`config.mk`:
```
export PLATFORM = ihp-sg13g2
export DESIGN_NAME = keypad_digit_capture_flat
export DESIGN_NICKNAME = d
export VERILOG_FILES = /design/src/rtl/keypad_pkg.sv /design/src/rtl/keypad_digit_capture_if.sv /design/src/rtl/keypad_decode.sv /design/src/rtl/keypad_digit_capture.sv /design/src/flat_wrapper.sv
export SDC_FILE = /design/constraint.sdc
export NUM_CORES = 1
export LEC_CHECK = 0
export BUFFER_PORTS_ARGS = -buffer_cell sg13g2_buf_2
export CAP_MARGIN = 5
export CORE_MARGIN = 22
export CORE_UTILIZATION = 40
export DETAILED_ROUTE_END_ITERATION = 16
export GPL_ROUTABILITY_DRIVEN = 0
export REMOVE_ABC_BUFFERS = 1
export SKIP_CTS_REPAIR_TIMING = 1
export SLEW_MARGIN = 20
export SYNTH_ARGS = -nofsm -noshare
export SYNTH_HDL_FRONTEND = slang
export SYNTH_HIERARCHICAL = 1
export SYNTH_SLANG_ARGS = --single-unit
```
`constraint.sdc`:
```
create_clock -name clk -period 1.3 [get_ports clk]
set_clock_uncertainty 0.2 [all_clocks]
set_input_delay 0.13 -clock clk [delete_from_list [all_inputs] [get_ports clk]]
set_output_delay 0.13 -clock clk [all_outputs]
set_load 0.01 [all_outputs]
```
`src/rtl/keypad_pkg.sv`:
```
// Shared types and constants for the 4x4 keypad digit capture block.
package keypad_pkg;

    typedef enum logic [1:0] {
        SCAN       = 2'd0,
        PRESS_DB   = 2'd1,
        HELD       = 2'd2,
        RELEASE_DB = 2'd3
    } state_t;

    // Column lines idle high; also the "no key" column pattern.
    localparam logic [3:0] ROW_IDLE = 4'b1111;

    // Indexed [row][col], col 0 = leftmost = cols[0].
    localparam logic [3:0] KEY_MAP [4][4] = '{
        '{4'h1, 4'h2, 4'h3, 4'hA},
        '{4'h4, 4'h5, 4'h6, 4'hB},
        '{4'h7, 4'h8, 4'h9, 4'hC},
        '{4'hE, 4'h0, 4'hF, 4'hD}
    };

    function automatic logic one_low(input logic [3:0] pat);
        return ($countones(~pat) == 1);
    endfunction

endpackage

```
`src/rtl/keypad_digit_capture_if.sv`:
```
// Keypad matrix lines and captured-digit outputs of keypad_digit_capture.
interface keypad_digit_capture_if;
    logic [3:0] cols;
    logic [3:0] rows;
    logic [3:0] digit_new;
    logic [3:0] digit_old;
    logic       key_valid;

    modport master (
        input  cols,
        output rows,
        output digit_new,
        output digit_old,
        output key_valid
    );

    modport slave (
        output cols,
        input  rows,
        input  digit_new,
        input  digit_old,
        input  key_valid
    );
endinterface

```
`src/rtl/keypad_decode.sv`:
```
// Combinational lookup: row index plus one-hot-low column pattern to hex key value.
module keypad_decode
    import keypad_pkg::*;
(
    input  logic [1:0] row_idx,
    input  logic [3:0] col_pat,
    output logic [3:0] value
);

    logic [1:0] col_idx;
    logic       col_ok;

    always_comb begin
        col_idx = 2'd0;
        col_ok  = 1'b1;
        case (col_pat)
            4'b1110: col_idx = 2'd0;
            4'b1101: col_idx = 2'd1;
            4'b1011: col_idx = 2'd2;
            4'b0111: col_idx = 2'd3;
            default: col_ok  = 1'b0;
        endcase
    end

    assign value = col_ok ? KEY_MAP[row_idx][col_idx] : 4'h0;

endmodule

```
`src/rtl/keypad_digit_capture.sv`:
```
// 4x4 keypad scanner with press/release debounce feeding a two-digit history.
// Optional held-key auto-repeat is enabled with `define KEYPAD_AUTO_REPEAT_EN.
module keypad_digit_capture
    import keypad_pkg::*;
#(
    parameter int SCAN_CYCLES     = 4096,
    parameter int DEBOUNCE_CYCLES = 65536,
    parameter int REPEAT_CYCLES   = 1048576
)
(
    input  logic                   clk,
    input  logic                   reset,
    keypad_digit_capture_if.master kp
);

    localparam int MAX_A   = (SCAN_CYCLES > DEBOUNCE_CYCLES) ? SCAN_CYCLES : DEBOUNCE_CYCLES;
    localparam int MAX_CYC = (MAX_A > REPEAT_CYCLES) ? MAX_A : REPEAT_CYCLES;
    localparam int CNT_W   = (MAX_CYC > 2) ? $clog2(MAX_CYC) : 1;

    localparam logic [CNT_W-1:0] SCAN_LAST = CNT_W'(SCAN_CYCLES - 1);
    localparam logic [CNT_W-1:0] DEB_LAST  = CNT_W'(DEBOUNCE_CYCLES - 1);
    localparam logic [CNT_W-1:0] CNT_ONE   = CNT_W'(1);

    logic [3:0]       cols_p0;
    logic [3:0]       csync;
    state_t           state_q, state_d;
    logic [1:0]       row_q, row_d;
    logic [3:0]       pat_q, pat_d;
    logic [CNT_W-1:0] cnt_q, cnt_d;
    logic             accept;
    logic [3:0]       key_value;
    logic [3:0]       digit_new_q, digit_old_q;
    logic             key_valid_q;
`ifdef KEYPAD_AUTO_REPEAT_EN
    localparam logic [CNT_W-1:0] RPT_LAST = CNT_W'(REPEAT_CYCLES - 1);
    logic [CNT_W-1:0] rpt_q, rpt_d;
`endif

    // Stage p0/p1: two-flop synchronizer on the asynchronous column lines.
    always_ff @(posedge clk or negedge reset) begin
        if (!reset) begin
            cols_p0 <= ROW_IDLE;
            csync   <= ROW_IDLE;
        end else begin
            cols_p0 <= kp.cols;
            csync   <= cols_p0;
        end
    end

    // Scan/debounce state registers.
    always_ff @(posedge clk or negedge reset) begin
        if (!reset) begin
            state_q <= SCAN;
            row_q   <= 2'd0;
            pat_q   <= ROW_IDLE;
            cnt_q   <= '0;
        end else begin
            state_q <= state_d;
            row_q   <= row_d;
            pat_q   <= pat_d;
            cnt_q   <= cnt_d;
        end
    end

`ifdef KEYPAD_AUTO_REPEAT_EN
    always_ff @(posedge clk or negedge reset) begin
        if (!reset) rpt_q <= '0;
        else        rpt_q <= rpt_d;
    end
`endif

    always_comb begin
        state_d = state_q;
        row_d   = row_q;
        pat_d   = pat_q;
        cnt_d   = cnt_q;
        accept  = 1'b0;
`ifdef KEYPAD_AUTO_REPEAT_EN
        rpt_d   = '0;
`endif
        case (state_q)
            SCAN: begin
                if (cnt_q == SCAN_LAST) begin
                    cnt_d = '0;
                    // Exactly one low column is a candidate; none or several just move on.
                    if (one_low(csync)) begin
                        pat_d   = csync;
                        state_d = PRESS_DB;
                    end else begin
                        row_d = row_q + 2'd1;
                    end
                end else begin
                    cnt_d = cnt_q + CNT_ONE;
                end
            end
            PRESS_DB: begin
                if (csync != pat_q) begin
                    state_d = SCAN;
                    cnt_d   = '0;
                end else if (cnt_q == DEB_LAST) begin
                    accept  = 1'b1;
                    state_d = HELD;
                    cnt_d   = '0;
                end else begin
                    cnt_d = cnt_q + CNT_ONE;
                end
            end
            HELD: begin
                if (csync == ROW_IDLE) begin
                    state_d = RELEASE_DB;
                    cnt_d   = '0;
                end
`ifdef KEYPAD_AUTO_REPEAT_EN
                else if (rpt_q == RPT_LAST) begin
                    accept = 1'b1;
                end else begin
                    rpt_d = rpt_q + CNT_ONE;
                end
`endif
            end
            RELEASE_DB: begin
                // A low bit here is contact bounce of the held key, not a new press.
                if (csync != ROW_IDLE) begin
                    state_d = HELD;
                    cnt_d   = '0;
                end else if (cnt_q == DEB_LAST) begin
                    state_d = SCAN;
                    row_d   = row_q + 2'd1;
                    cnt_d   = '0;
                end else begin
                    cnt_d = cnt_q + CNT_ONE;
                end
            end
            default: begin
                state_d = SCAN;
                cnt_d   = '0;
            end
        endcase
    end

    keypad_decode u_decode (
        .row_idx (row_q),
        .col_pat (pat_q),
        .value   (key_value)
    );

    // Output stage: digit history shift and single-cycle valid strobe.
    always_ff @(posedge clk or negedge reset) begin
        if (!reset) begin
            digit_new_q <= 4'h0;
            digit_old_q <= 4'h0;
            key_valid_q <= 1'b0;
        end else begin
            key_valid_q <= accept;
            if (accept) begin
                digit_old_q <= digit_new_q;
                digit_new_q <= key_value;
            end
        end
    end

    assign kp.rows      = ~(4'b0001 << row_q);
    assign kp.digit_new = digit_new_q;
    assign kp.digit_old = digit_old_q;
    assign kp.key_valid = key_valid_q;

endmodule

```
`src/flat_wrapper.sv`:
```
// flat-port wrapper written by rule: the top's interface ports become plain ports
module keypad_digit_capture_flat import keypad_pkg::*;
#(
    parameter int SCAN_CYCLES     = 4096,
    parameter int DEBOUNCE_CYCLES = 65536,
    parameter int REPEAT_CYCLES   = 1048576
)
  (clk, reset, kp_cols, kp_rows, kp_digit_new, kp_digit_old, kp_key_valid);
  keypad_digit_capture_if kp_i ();
  input  logic clk;
  input  logic reset;
  input wire logic [$bits(kp_i.cols)-1:0] kp_cols;
  output wire logic [$bits(kp_i.rows)-1:0] kp_rows;
  output wire logic [$bits(kp_i.digit_new)-1:0] kp_digit_new;
  output wire logic [$bits(kp_i.digit_old)-1:0] kp_digit_old;
  output wire logic [$bits(kp_i.key_valid)-1:0] kp_key_valid;
  assign kp_i.cols = kp_cols;
  assign kp_rows = kp_i.rows;
  assign kp_digit_new = kp_i.digit_new;
  assign kp_digit_old = kp_i.digit_old;
  assign kp_key_valid = kp_i.key_valid;
  keypad_digit_capture #(.SCAN_CYCLES(SCAN_CYCLES), .DEBOUNCE_CYCLES(DEBOUNCE_CYCLES), .REPEAT_CYCLES(REPEAT_CYCLES)) u_core (.clk(clk), .reset(reset), .kp(kp_i));
endmodule
```
### Word-level counts from Yosys, hierarchy flattened

Index checks and enable logic that the tools add are counted.
W data, S select, Z words.

| storage, ports and cells | value |
|---|---|
| register bits after elaboration | 45 |
| input port bits | 6 |
| logic and storage cells | 79 |

| operators by class | value |
|---|---|
| add/sub/neg operators | 5 |
| magnitude comparators | 2 |
| equal/unequal tests | 21 |
| shift operators | 1 |
| multiplexer cells | 31 |
| bitwise operators | 4 |
| reductions and logical operators | 6 |

Operators by type and width:

| operator | count |
|---|---|
| $mux W20 | 5 |
| $pmux W20 S4 | 1 |
| $add A32 B32 Y32 | 1 |
| $bmux W16 S2 | 1 |
| $eq A32 B2 Y1 const B | 1 |
| $mux W16 | 2 |
| $mux W2 | 11 |
| $add A20 B1 Y20 const B | 1 |
| $eq A20 B12 Y1 const B | 1 |
| $eq A20 B16 Y1 const B | 1 |
| $eq A4 B4 Y1 const B | 4 |
| $mux W4 | 3 |
| $reduce_and A5 Y1 | 2 |
| $bmux W4 S2 | 1 |
| $ne A2 B1 Y1 const B | 4 |
| $not A4 Y4 | 2 |
| $pmux W2 S4 | 1 |
| $ge A3 B3 Y1 const B | 2 |
| $ne A3 B1 Y1 const B | 2 |
| $not A2 Y3 | 2 |
| $pmux W2 S3 | 1 |
| $add A1 B1 Y2 | 2 |
| $eq A2 B2 Y1 const B | 2 |
| $eq A4 B3 Y1 const B | 1 |
| 12 further kinds | 16 |

### Logic depth before layout (Yosys ltp)

Gate-level depths: netlist of the first run.

| logic depth | value |
|---|---|
| word-level depth | 8 |
| mapped depth | 7 |

### Cells and area by module

The synthesis of the first run kept the hierarchy.

Modules (own cells, without submodules):

| module | instances | cells an instance | area an instance (um^2) | sequential area each (um^2) |
|---|---|---|---|---|
| keypad_digit_capture | 1 | 208 | 3940.8 | 2204.5 |
| keypad_decode | 1 | 36 | 330.2 | 0.0 |

### Worst setup path before layout of the first run

No wires, ideal clock.

| timing | value |
|---|---|
| path type | register to register |
| start | register u_core.cnt_q[4] |
| end | register u_core.pat_q[0] |
| setup time | 0.118 ns |
| data arrival time | 1.015 ns |
| data required time | 0.982 ns |
| path slack | -0.033 ns |
| cell stages (with the launch flop) | 8 |
| buffers on the path | 3 |
| path through | dfrbpq_1 > nand4_1 > buf_4 > or2_1 > buf_4 > or4_1 > buf_2 > mux2_1 |

| on the way | value |
|---|---|
| cells in the longest elaborated chain, start to end | 2 |

RTL lines:

| item | RTL line | source |
|---|---|---|
| start, declared | keypad_digit_capture.sv:29 | `logic [CNT_W-1:0] cnt_q, cnt_d;` |
| start signal, assigned | keypad_digit_capture.sv:61 | `cnt_q <= cnt_d;` |
| $eq A20 B12 Y1 | keypad_digit_capture.sv:83 | `if (cnt_q == SCAN_LAST) begin` |
| $reduce_and A3 Y1 (no line) | -- |  |
| end signal, assigned | keypad_digit_capture.sv:60 | `pat_q <= pat_d;` |
| end, declared | keypad_digit_capture.sv:28 | `logic [3:0] pat_q, pat_d;` |

No other way between the ends.
A chain may end at the register's enable or synchronous reset.

### Worst setup path after layout of the first run

| timing | value |
|---|---|
| start | register u_core.cnt_q[2] |
| end | register u_core.pat_q[2] |

The elaborated chain is that of the path after synthesis.

==> results of run 1 <==
-- per-stage QoR --
stage	cell area [um^2]	setup slack, ns	total power (W)	cells
floorplan	4170	-0.204	0.00190	237
global route	5610	-0.173	0.00255	356
detailed placement	5000	-0.136	0.00194	328
CTS	5140	-0.156	0.00248	340
global placement	5000	-0.0836	0.00194	328
finish	5610	-0.0874	0.00248	356
-- placed cells by master, fill, tap and decap left out, drive strengths merged, types with 8 or more instances in the layout --
cell    count
buf       110
dfrbpq     45
nor2       25
inv        24
xnor2      19
nand2      15
nor3       14
mux2       12
nand3      10
nor4       10
nand4       9
a21oi       9
or2         9
o21ai       8
-- logic make-up after synthesis --
kind of cell,share of synthesized area
simple gates,0.240
compound gates,0.0565
buf+inv,0.0514
mux,0.0510
xor+xnor,0.0850
flops,0.516
-- metal layers --
metal / part of all wire / up-vias / global-route usage / wire length [um]
Metal5: 0 / - / 0 / 0
Metal1: - / 1100 / - / -
Metal4: 0.022 / 0 / 0 / 160
Metal2: 0.54 / 811 / 0.111 / 3890
Metal3: 0.43 / 41 / 0.0709 / 3100
-- cell type report --
type	count	area (um^2)	share of cell area
clock inverters	3	16.3	0.00291
repair buffers	107	1110	0.197
flip-flops and latches	45	2220	0.396
inverters	21	116	0.0207
multi-input cells	171	2020	0.359
clock buffers	9	131	0.0233
-- state kept, by name, summed over array words and instances (netlist names) --
register,cells
u_core/row_q,2
u_core/state_q,2
u_core/kp.key_valid,1
u_core/cols_p0,4
u_core/kp.digit_old,4
u_core/cnt_q,20
u_core/kp.digit_new,4
u_core/pat_q,4
u_core/csync,4
-- synth_stat cells (all sizes together) --
cell type and number:
and2 4, a221oi 2, a21o 2, buf 7, a21oi 9, mux2 12
nand2 15, a22oi 3, nor3 14, xnor2 19, nand4 9, o21ai 8
dfrbpq 45, nand3b 1, nor2 25, nand2b 6, and3 1, nor4 10
nand3 10, or4 1, or2 9, xor2 6, nor2b 2, inv 21
and4 3
-- how the worst max path moves through the flow --
| stage | slack [ns] | cells after the start | end | from |
|---|---|---|---|---|
| after floorplan | -0.20 | 4 | u_core/kp.digit_old[0]$_DFFE_PN0P_ | u_core/cnt_q[4]$_DFFE_PN0P_ |
| after global placement | -0.08 | 5 | u_core/pat_q[1]$_DFFE_PN1P_ | u_core/cnt_q[4]$_DFFE_PN0P_ |
| after detailed placement | -0.14 | 4 | u_core/pat_q[2]$_DFFE_PN1P_ | u_core/cnt_q[16]$_DFFE_PN0P_ |
| after CTS | -0.16 | 4 | u_core/pat_q[2]$_DFFE_PN1P_ | u_core/cnt_q[16]$_DFFE_PN0P_ |
| after global routing | -0.17 | 7 | u_core/state_q[0]$_DFFE_PN0P_ | u_core/cnt_q[2]$_DFFE_PN0P_ |
| final | -0.09 | 5 | u_core/pat_q[2]$_DFFE_PN1P_ | u_core/cnt_q[2]$_DFFE_PN0P_ |
-- power groups by stage --
stage,combinational [W],clock (W),sequential (W)
after floorplan,0.0000115,0,0.00189
after global placement,0.0000525,0,0.00189
after detailed placement,0.0000529,0,0.00189
after CTS,0.0000531,0.000567,0.00186
after global routing,0.0000749,0.000606,0.00187
final,0.0000685,0.000546,0.00187
-- critical path, stage by stage (launching register included) --
cell	delay [ns]
dfrbpq_1	0.19
nand4_1	0.14
buf_4	0.12
or2_2	0.16
or4_1	0.30
mux2_1	0.17
==> results.md, run 1 <==
Detailed routing:
- In this run, the number of DRC markers left after iteration 0 of detailed routing was 70.
- The number of iterations in the first detailed-routing pass is 4.
- The remaining design rule violation count is 0.
- The routed wire length is 7.15 mm.
- The via count is 1952.
- The final routed wire length divided by cell count is 20.1 um.
- The number of nets still failing antenna checks after routing is 0.
- Using the TritonRoute via totals, the vias-per-cell ratio works out to 5.48.

Final layout:
- After the last flow step, the layout net total stands at 361.
- In the final layout, the share of cells above drive strength 1 is 0.270.
- For this run, the share of the core covered by cells in the final layout is 0.532.
- The relative area change from synthesis to final layout is 31.3%.
- The number of antenna diodes is 0.
- The fill cell instance count of the final layout is 584.

Outcome:
- The checks that failed: hold timing, setup timing.
- The run finished, with violations left.

Clock network:
- The clock slew at the register clock pins of the worst setup and hold paths is 0.04 ns.
- The maximum clock path buffer count is 2.
- CTS built an H-tree with a depth of 3.
- Clock latency on the worst-skew pair, taken at its later pin, is 0.23 ns.
- The TritonCTS buffer count is 9.
- Counting every sink on the clock net gives 45.
- The clock tree from TritonCTS is built.
- The root buffer cell chosen for the clock tree is buf_4.

Die:
- The number of rows created at floorplan is 27.
- The floorplan die area is 21700 um^2.
- The height of the chip is 147 um.
- The floorplan step set the die width to 147 um.
- The area of the placeable core is 10500 um^2.
- For this design the top-level I/O count stands at 19.
- The inserted tap cell count is 0.
- For this configuration, the core starts out at a cell density of 0.406.

Timing:
- Based on the critical path, the design can be clocked at up to 721 MHz.
- Setup violations remaining at the end of the flow were counted as 35.
- The final count of hold timing violations is 3.
- Dividing the final minimum period by the clock period gives 1.07.
- The final critical-path setup slack is -0.0874 ns.
- Setup repair after global routing could not meet its margin everywhere.
- The worst path in the final design needs a cycle of 1.39 ns, including I/O delays and setup.
- The max-fanout violation count is 0.
- In the final timing run, aggregate negative setup slack is -1.95 ns.
- The number of pins with negative max-slew slack in the final report is 0.
- The worst-margin pin slew is 0.237 ns.
- The tightest slew margin relative to the limit is 0.906.
- The worst hold-check slack is -0.00436 ns.

Logic synthesis:
- Ranked by total cell area, the synthesized netlist is headed by dfrbpq_1 (52%), xnor2_1 (6.5%), mux2_1 (5.1%), nor2_1 (4.2%), inv_1 (2.7%).
- The most area-hungry cell type in the Yosys netlist is dfrbpq_1.
- The portion of synthesized cell area occupied by the leading cell type is 0.516.
- The post-synthesis area per instance is 17.5 um^2.
- After synthesis the netlist holds a flip-flop and latch count of 45.
- The mapped netlist covers 4270 um^2.
- For this run, the register share of the synthesized area comes to 0.516.
- For this run, the number of Yosys warnings is 5.
- Synthesis produced 244 cells.
- Counting distinct cell types in the post-synthesis netlist gives 29.

Power and ir drop:
- The reported leakage power is 343 nW.
- The clock share of power is 0.220.
- The internal power consumption is 0.00216 W.
- The share of total power dissipated in combinational logic is 0.028.
- IR analysis of the VDD net gives a maximum drop of 0.00342 V.
- The power dissipated by switching net loads is 0.000322 W.
- Of the total power, the share spent switching nets is 0.130.
- The proportion of power drawn by flip-flops and latches is 0.752.
- The power density over the cells is 442 nW/um^2.

Global routing:
- The initial antenna violation count is 0.
- The number of global-route vias before repair is 1971.
- After global routing the overflow that remains totals 0.
- The total global routing track utilization is 0.0442.
- The wire length of the first global-routing pass is 11.2 mm.
- The largest net degree at the start of global routing is 9.

Worst hold path:
- The cell count of the worst hold path is 0.
- For hold timing, the worst endpoint is u_core/csync[2]$_DFF_PN1_.
- In this run the worst hold path is classified as flip-flop to flip-flop.
- In this run the most critical hold path is launched from u_core/cols_p0[2]$_DFF_PN1_.

Worst setup path:
- The category of the worst setup path launch point is a flip-flop.
- The required arrival time at the worst endpoint is 1.21 ns.
- The arrival time at the worst endpoint is 1.29 ns.
- The worst reg-to-reg path cell count is 5.
- Of all nets on the critical path, the largest fanout is 5.
- In this run the critical register-to-register path is captured at u_core/pat_q[2]$_DFFE_PN1P_.
- The worst setup path is captured at a flip-flop.
- The type of the worst setup path is flip-flop to flip-flop.
- For flop-to-flop paths, the worst setup slack is -0.09 ns.
- The launch instance of the worst register-to-register path is u_core/cnt_q[2]$_DFFE_PN0P_.

Placement:
- Once detailed placement completed, the half-perimeter wirelength came to 5.29 mm.
- The count of port buffers added during placement is 18.

Flow run:
- Max-cap violations in this run came to 0.
(Power assumes the default switching activity.)
==> inputs of run 2 (changes only) <==
--- a/config.mk
+++ b/config.mk
@@ -8,9 +8,10 @@
 export BUFFER_PORTS_ARGS = -buffer_cell sg13g2_buf_2
 export CAP_MARGIN = 5
 export CORE_MARGIN = 22
-export CORE_UTILIZATION = 40
+export CORE_UTILIZATION = 53
 export DETAILED_ROUTE_END_ITERATION = 16
 export GPL_ROUTABILITY_DRIVEN = 0
+export PLACE_DENSITY = 0.77
 export REMOVE_ABC_BUFFERS = 1
 export SKIP_CTS_REPAIR_TIMING = 1
 export SLEW_MARGIN = 20
==> results.md, run 2 (synthesis results as in run 1) <==
Global routing:
- The total global routing track utilization was 0.0575 (+0.0132).
- The largest net degree at the start of global routing is 9 (unchanged).
- The total overflow reported by the global router is 0 (unchanged).
- The initial antenna violation count is 0 (unchanged).
- The number of global-route vias before repair was 1996 (+1.3%).
- The wire length of the first global-routing pass is 11.6 mm (+3.9%).

Outcome:
- The run finished, with violations left.
- The final reports fail on hold timing, setup timing.

Worst setup path:
- The worst setup path is launched from a flip-flop.
- The type of the worst setup path is flip-flop to flip-flop.
- The critical path starts at u_core/cnt_q[2]$_DFFE_PN0P_.
- The worst setup slack for register-to-register paths is -0.09 ns (about the same).
- The worst reg-to-reg path cell count is 5 (unchanged).
- The launch instance of the worst register-to-register path is u_core/cnt_q[2]$_DFFE_PN0P_.
- The capturing point of the worst reg2reg path is u_core/pat_q[2]$_DFFE_PN1P_.
- The required arrival time at the worst endpoint is 1.21 ns (about the same).
- The arrival time at the worst endpoint is 1.31 ns (+0.02 ns).
- The kind of capture point of the worst setup path is a flip-flop.
- The highest fanout seen on the critical path came to 5 (unchanged).
- The critical path ends at u_core/pat_q[2]$_DFFE_PN1P_.

Die:
- The starting utilization of the core area was 0.550 (+0.145).
- The inserted tap cell count came to 0 (unchanged).
- The number of rows created at floorplan is 23 (-15%).
- The number of ports placed on the die boundary is 19 (unchanged).
- The area of the placeable core is 7760 um^2 (-26%).
- The overall die width was 134 um (-9.2%).
- The floorplan die area is 17900 um^2 (-18%).
- The height of the chip was 134 um (-9.2%).

Detailed routing:
- The detailed router's first-iteration violation count is 103 (+47%).
- The routed wire length was 7.10 mm (-0.70%).
- The routed length on Metal4 is 184 um (+15%).
- The remaining design rule violation count is 0 (unchanged).
- The via count is 2006 (+2.8%).
- The final routed wire length divided by cell count was 20.5 um (+2.2%).
- The number of nets still failing antenna checks after routing was 0 (unchanged).
- The sum of routed wire segments on Metal2 is 3.76 mm (-3.3%).
- The via density per instance was 5.80 (+5.7%).
- The number of iterations in the first detailed-routing pass is 4 (unchanged).
- The length of routed Metal3 wiring was 3.16 mm (+1.8%).

Clock network:
- The clock slew at the register clock pins of the worst setup and hold paths is 0.04 ns (about the same).
- The maximum clock path buffer count is 2 (unchanged).
- The clock tree from TritonCTS is built.
- The insertion delay of the later-clocked pin in the worst-skew pair was 0.23 ns (about the same).
- The TritonCTS buffer count was 9 (unchanged).
- The CTS root buffer is buf_4.
- The number of clock sinks is 45 (unchanged).
- The number of H-tree levels is 3 (unchanged).

Flow run:
- The count of max-cap constraint violations is 0 (unchanged).

Timing:
- The final count of hold timing violations came to 3 (unchanged).
- The clock period minus final worst setup slack came to 1.39 ns (+0.00438 ns).
- The worst hold-check slack is -0.00256 ns (+0.00180 ns).
- The number of pins with negative max-slew slack in the final report came to 0 (unchanged).
- The worst-margin pin slew is 0.228 ns (-0.00818 ns).
- The max-fanout violation count is 0 (unchanged).
- The maximum frequency from static timing analysis is 719 MHz (-0.31%).
- The final critical-path setup slack came to -0.0917 ns (-0.00438 ns).
- The setup-violating endpoint count in the final report is 34 (-2.9%).
- The part of the cycle the worst path needs came to 1.07 (+0.00337).
- Setup repair after global routing could not meet its margin everywhere.
- The tightest slew margin relative to the limit is 0.909 (+0.00326).

Placement:
- The worst slack at placement is -0.152 ns (-0.0160 ns).
- The count of port buffers added during placement is 18 (unchanged).
- The total cell area at the placement stage is 4910 um^2 (-1.7%).
- The detailed-placement wirelength estimate is 5.47 mm (+3.4%).
- The number of instances in the placed design was 326 (-0.61%).

Final layout:
- The total number of nets in the final design is 351 (-2.8%).
- The combined area of the multi-input logic cells was 1930 um^2 (-4.3%).
- The number of antenna diodes is 0 (unchanged).
- The storage element area is 2220 um^2 (-0.33%).
- The fill cell instance count of the final layout came to 389 (-33%).
- The count of non-filler cells in the finished layout came to 346 (-2.8%).
- The fraction of the core area covered by cells at the end of the flow is 0.679 (+0.147).
- The flip-flop count of the largest register, all copies and words added was 20 (unchanged).
- Leaving out fill and tap cells, the most frequent cells in the layout are buf_1 (55), dfrbpq_1 (39), buf_2 (31), inv_1 (24), nor2_1 (22).
- The register containing the most flip-flops in the final layout is u_core/cnt_q.
- The proportion of layout cells with a drive suffix above 1 is 0.194 (-0.0760).
- The cell area after layout is 5270 um^2 (-6.0%).
- The relative area change from synthesis to final layout is 23.4%.
- The library cell used most frequently in the layout, excluding fill and tap cells, is buf_1.

Worst hold path:
- The min-delay analysis places its worst path in the category flip-flop to flip-flop.

Power and ir drop:
- The maximum vdd drop is 0.00644 V (+88%).
- The reported leakage power is 183 nW (-47%).
- The power density over the cells is 471 nW/um^2 (+6.5%).
- The power after layout is 0.00249 W (+0.16%).
-- run 2: area by class of cell --
type / count / area share
Sequential cell: 45 / 0.420
Multi-Input combinational cell: 171 / 0.366
Timing Repair Buffer: 97 / 0.164
Clock buffer: 9 / 0.0248
Inverter: 21 / 0.0217
Clock inverter: 3 / 0.00310
-- run 2: how the worst min path moves through the flow --
stage,start,depth (start not counted),slack (ns),end
finish,u_core/cols_p0[1]$_DFF_PN1_,0,-0.003,u_core/csync[1]$_DFF_PN1_
global route,u_core/cols_p0[1]$_DFF_PN1_,0,0.003,u_core/csync[1]$_DFF_PN1_
CTS,kp_cols[1],2,-0.21,u_core/cols_p0[1]$_DFF_PN1_
detailed placement,u_core/cols_p0[1]$_DFF_PN1_,0,-0.01,u_core/csync[1]$_DFF_PN1_
global placement,u_core/cols_p0[2]$_DFF_PN1_,0,-0.02,u_core/csync[2]$_DFF_PN1_
floorplan,kp_cols[0],1,-0.02,u_core/cols_p0[0]$_DFF_PN1_
-- run 2: critical path, stage by stage (launching register included) --
cell and delay [ns]:
dfrbpq_2 0.20, nand4_1 0.14, buf_4 0.12, or2_1 0.15, or4_1 0.30, mux2_1 0.16
-- run 2: per-stage QoR --
step                      hold slack (ns)  TNS [ns]
after floorplan                   -0.0192     -4.73
after global placement            -0.0158     -1.22
after detailed placement          -0.0140     -2.19
after CTS                          -0.209     -2.54
after global routing              0.00330     -4.39
final                            -0.00256     -1.53
-- run 2: where the power goes --
part	internal, W	switching, W	total, W
sequential	0.00186	0.00000429	0.00186
combinational	0.0000287	0.0000320	0.0000607
clock	0.000261	0.000299	0.000560
-- run 2: layer usage --
metal / vias up / GRT usage / part of all wire
Metal1: 1074 / - / -
Metal4: 0 / 0 / 0.026
Metal5: - / 0 / 0
Metal2: 888 / 0.147 / 0.53
Metal3: 44 / 0.0902 / 0.44
==> inputs of run 3 (changes only) <==
--- a/config.mk
+++ b/config.mk
@@ -9,6 +9,7 @@
 export CAP_MARGIN = 5
 export CORE_MARGIN = 22
 export CORE_UTILIZATION = 53
+export CTS_BUF_LIST = sg13g2_buf_8 sg13g2_buf_16
 export DETAILED_ROUTE_END_ITERATION = 16
 export GPL_ROUTABILITY_DRIVEN = 0
 export PLACE_DENSITY = 0.77
==> results.md, run 3 (synthesis results as in run 1) <==
Final layout:
- u_core/cnt_q holds more flip-flops than any other register.
- The number of antenna diodes was 0 (unchanged).
- The fraction of the core area covered by cells at the end of the flow is 0.695 (+0.0157).
- The library cells used most frequently in the layout, excluding fill and tap cells, are buf_1 (57), dfrbpq_1 (40), buf_2 (30), inv_1 (24), nor2_1 (22).
- The leading cell type in the layout, fill and taps excluded is buf_1.
- The proportion of layout cells with a drive suffix above 1 is 0.189 (-0.00453).
- The combined area of the multi-input logic cells is 1930 um^2 (+0.19%).
- The fill cell instance count of the final layout came to 377 (-3.1%).
- The total number of nets in the final design is 354 (+0.85%).
- The flip-flop count of the largest register, all copies and words added is 20 (unchanged).
- The relative area change from synthesis to final layout is 26.3%.
- The storage element area came to 2210 um^2 (about the same).

Clock network:
- In this run the clock root is driven by a buf_8.
- The clock tree from TritonCTS is built.
- The maximum clock path buffer count is 2 (unchanged).
- The number of clock sinks came to 45 (unchanged).
- The TritonCTS buffer count came to 9 (unchanged).
- The insertion delay of the later-clocked pin in the worst-skew pair is 0.17 ns (-0.06 ns).
- The number of H-tree levels is 3 (unchanged).
- The clock slew at the register clock pins of the worst setup and hold paths is 0.03 ns (about the same).

Die:
- The height of the chip is 134 um (unchanged).
- The floorplan die area is 17900 um^2 (unchanged).
- The number of ports placed on the die boundary was 19 (unchanged).
- The area of the placeable core is 7760 um^2 (unchanged).
- The overall die width was 134 um (unchanged).
- The inserted tap cell count was 0 (unchanged).
- The number of rows created at floorplan is 23 (unchanged).
- The starting utilization of the core area was 0.550 (unchanged).

Worst setup path:
- The startpoint identified for the worst register-to-register timing path is u_core/cnt_q[5]$_DFFE_PN0P_.
- The startpoint of the worst setup timing path is u_core/cnt_q[5]$_DFFE_PN0P_.
- The required arrival time at the worst endpoint was 1.15 ns (-0.06 ns).
- The category of the worst setup path launch point is a flip-flop.
- The family with the most delay on the worst path is simple AND/OR/NAND/NOR gates.
- The slowest stage of the critical path belongs to the cell or4_1.
- The maximum single-stage delay on the critical path is 0.30 ns (about the same).
- The worst setup path is of the flip-flop to flip-flop kind.
- The kind of capture point of the worst setup path is a flip-flop.
- Walking the worst path, the cells encountered are nand4_1, buf_4, or2_1, or4_1, mux2_1.
- The arrival time at the worst endpoint is 1.24 ns (-0.07 ns).
- The highest fanout seen on the critical path is 5 (unchanged).
- The buffer and inverter count on the worst path was 1 (unchanged).

Global routing:
- The number of global-route vias before repair is 2000 (+0.20%).
- The largest net degree at the start of global routing is 9 (unchanged).
- The initial antenna violation count is 0 (unchanged).
- The total overflow reported by the global router is 0 (unchanged).
- The total global routing track utilization came to 0.0577 (+0.000229).
- The wire length of the first global-routing pass is 11.7 mm (+0.68%).

Timing:
- The maximum frequency from static timing analysis is 719 MHz (about the same).
- The clock period minus final worst setup slack came to 1.39 ns (-0.00132 ns).
- The worst-margin pin slew is 0.249 ns (+0.0206 ns).
- The setup-violating endpoint count in the final report is 37 (+8.8%).
- Setup repair after global routing could not meet its margin everywhere.
- The max-fanout violation count was 0 (unchanged).
- The number of pins with negative max-slew slack in the final report is 0 (unchanged).
- The part of the cycle the worst path needs is 1.07 (about the same).
- The final critical-path setup slack came to -0.0904 ns (+0.00132 ns).
- The tightest slew margin relative to the limit is 0.901 (-0.00820).
- The worst hold-check slack is -0.00659 ns (-0.00403 ns).
- The final count of hold timing violations is 2 (-1).

Detailed routing:
- The length of routed Metal3 wiring was 3.19 mm (+0.95%).
- The number of iterations in the first detailed-routing pass is 4 (unchanged).
- The number of nets still failing antenna checks after routing came to 0 (unchanged).
- The routed wire length was 7.24 mm (+2.0%).
- The via count is 2014 (+0.40%).
- The highest metal layer carrying signal wires in the routed design is Metal4.
- The remaining design rule violation count was 0 (unchanged).
- The via density per instance is 5.77 (-0.46%).
- The routed length on Metal4 is 217 um (+18%).
- The final routed wire length divided by cell count came to 20.7 um (+1.1%).
- The sum of routed wire segments on Metal2 is 3.84 mm (+2.0%).
- The detailed router's first-iteration violation count was 100 (-2.9%).

Placement:
- The detailed-placement wirelength estimate is 5.47 mm (unchanged).
- The count of port buffers added during placement is 18 (unchanged).
- The worst slack at placement is -0.152 ns (unchanged).

Outcome:
- The run finished, with violations left.
- The checks that failed: hold timing, setup timing.

Worst hold path:
- The critical hold path startpoint is u_core/cols_p0[3]$_DFF_PN1_.
- The path type of the worst min-delay path is flip-flop to flip-flop.

Power and ir drop:
- The reported leakage power was 180 nW (-1.4%).
- The maximum vdd drop is 0.00968 V (+50%).
- The power density over the cells is 517 nW/um^2 (+9.7%).

Flow run:
- The count of max-cap constraint violations is 0 (unchanged).
run 3: worst paths after layout:
| kind | to | slack, ns | cells after the start |
|---|---|---|---|
| max reg2reg | u_core/pat_q[3]$_DFFE_PN1P_ | -0.09 | 5 |
| min | u_core/csync[3]$_DFF_PN1_ | -0.007 | 0 |
| min reg2reg | u_core/csync[3]$_DFF_PN1_ | -0.007 | 0 |
| max | u_core/pat_q[3]$_DFFE_PN1P_ | -0.09 | 5 |
| min in group asynchronous | u_core/cnt_q[9]$_DFFE_PN0P_ | 0.34 | 2 |
| max in group asynchronous | u_core/pat_q[3]$_DFFE_PN1P_ | 0.20 | 4 |
run 3: metal layers:
metal   up-vias  GRT usage
Metal2      892      0.149
Metal4        0          0
Metal5        -          0
Metal3       44     0.0896
Metal1     1078          -
run 3: report_power, final:
group	switching [W]	internal, W
logic	0.0000329	0.0000321
registers	0.00000429	0.00187
clock network	0.000339	0.000515
run 3: through the flow:
stage	power (W)	cell area [um^2]	hold slack (ns)	std cells	setup TNS, ns
floorplan	0.00190	4170	-0.0192	237	-4.73
global placement	0.00193	4910	-0.0158	326	-1.22
CTS	0.00280	5140	-0.148	338	-2.47
global route	0.00286	5390	0.00198	349	-4.01
finish	0.00279	5390	-0.00659	349	-1.32
detailed placement	0.00194	4910	-0.0140	326	-2.19
run 3: final cells by class:
class                   count  share of cell area
clock buffers               9              0.0394
flip-flops and latches     45               0.410
clock inverters             3             0.00303
inverters                  21              0.0212
multi-input cells         171               0.358
repair buffers            100               0.168
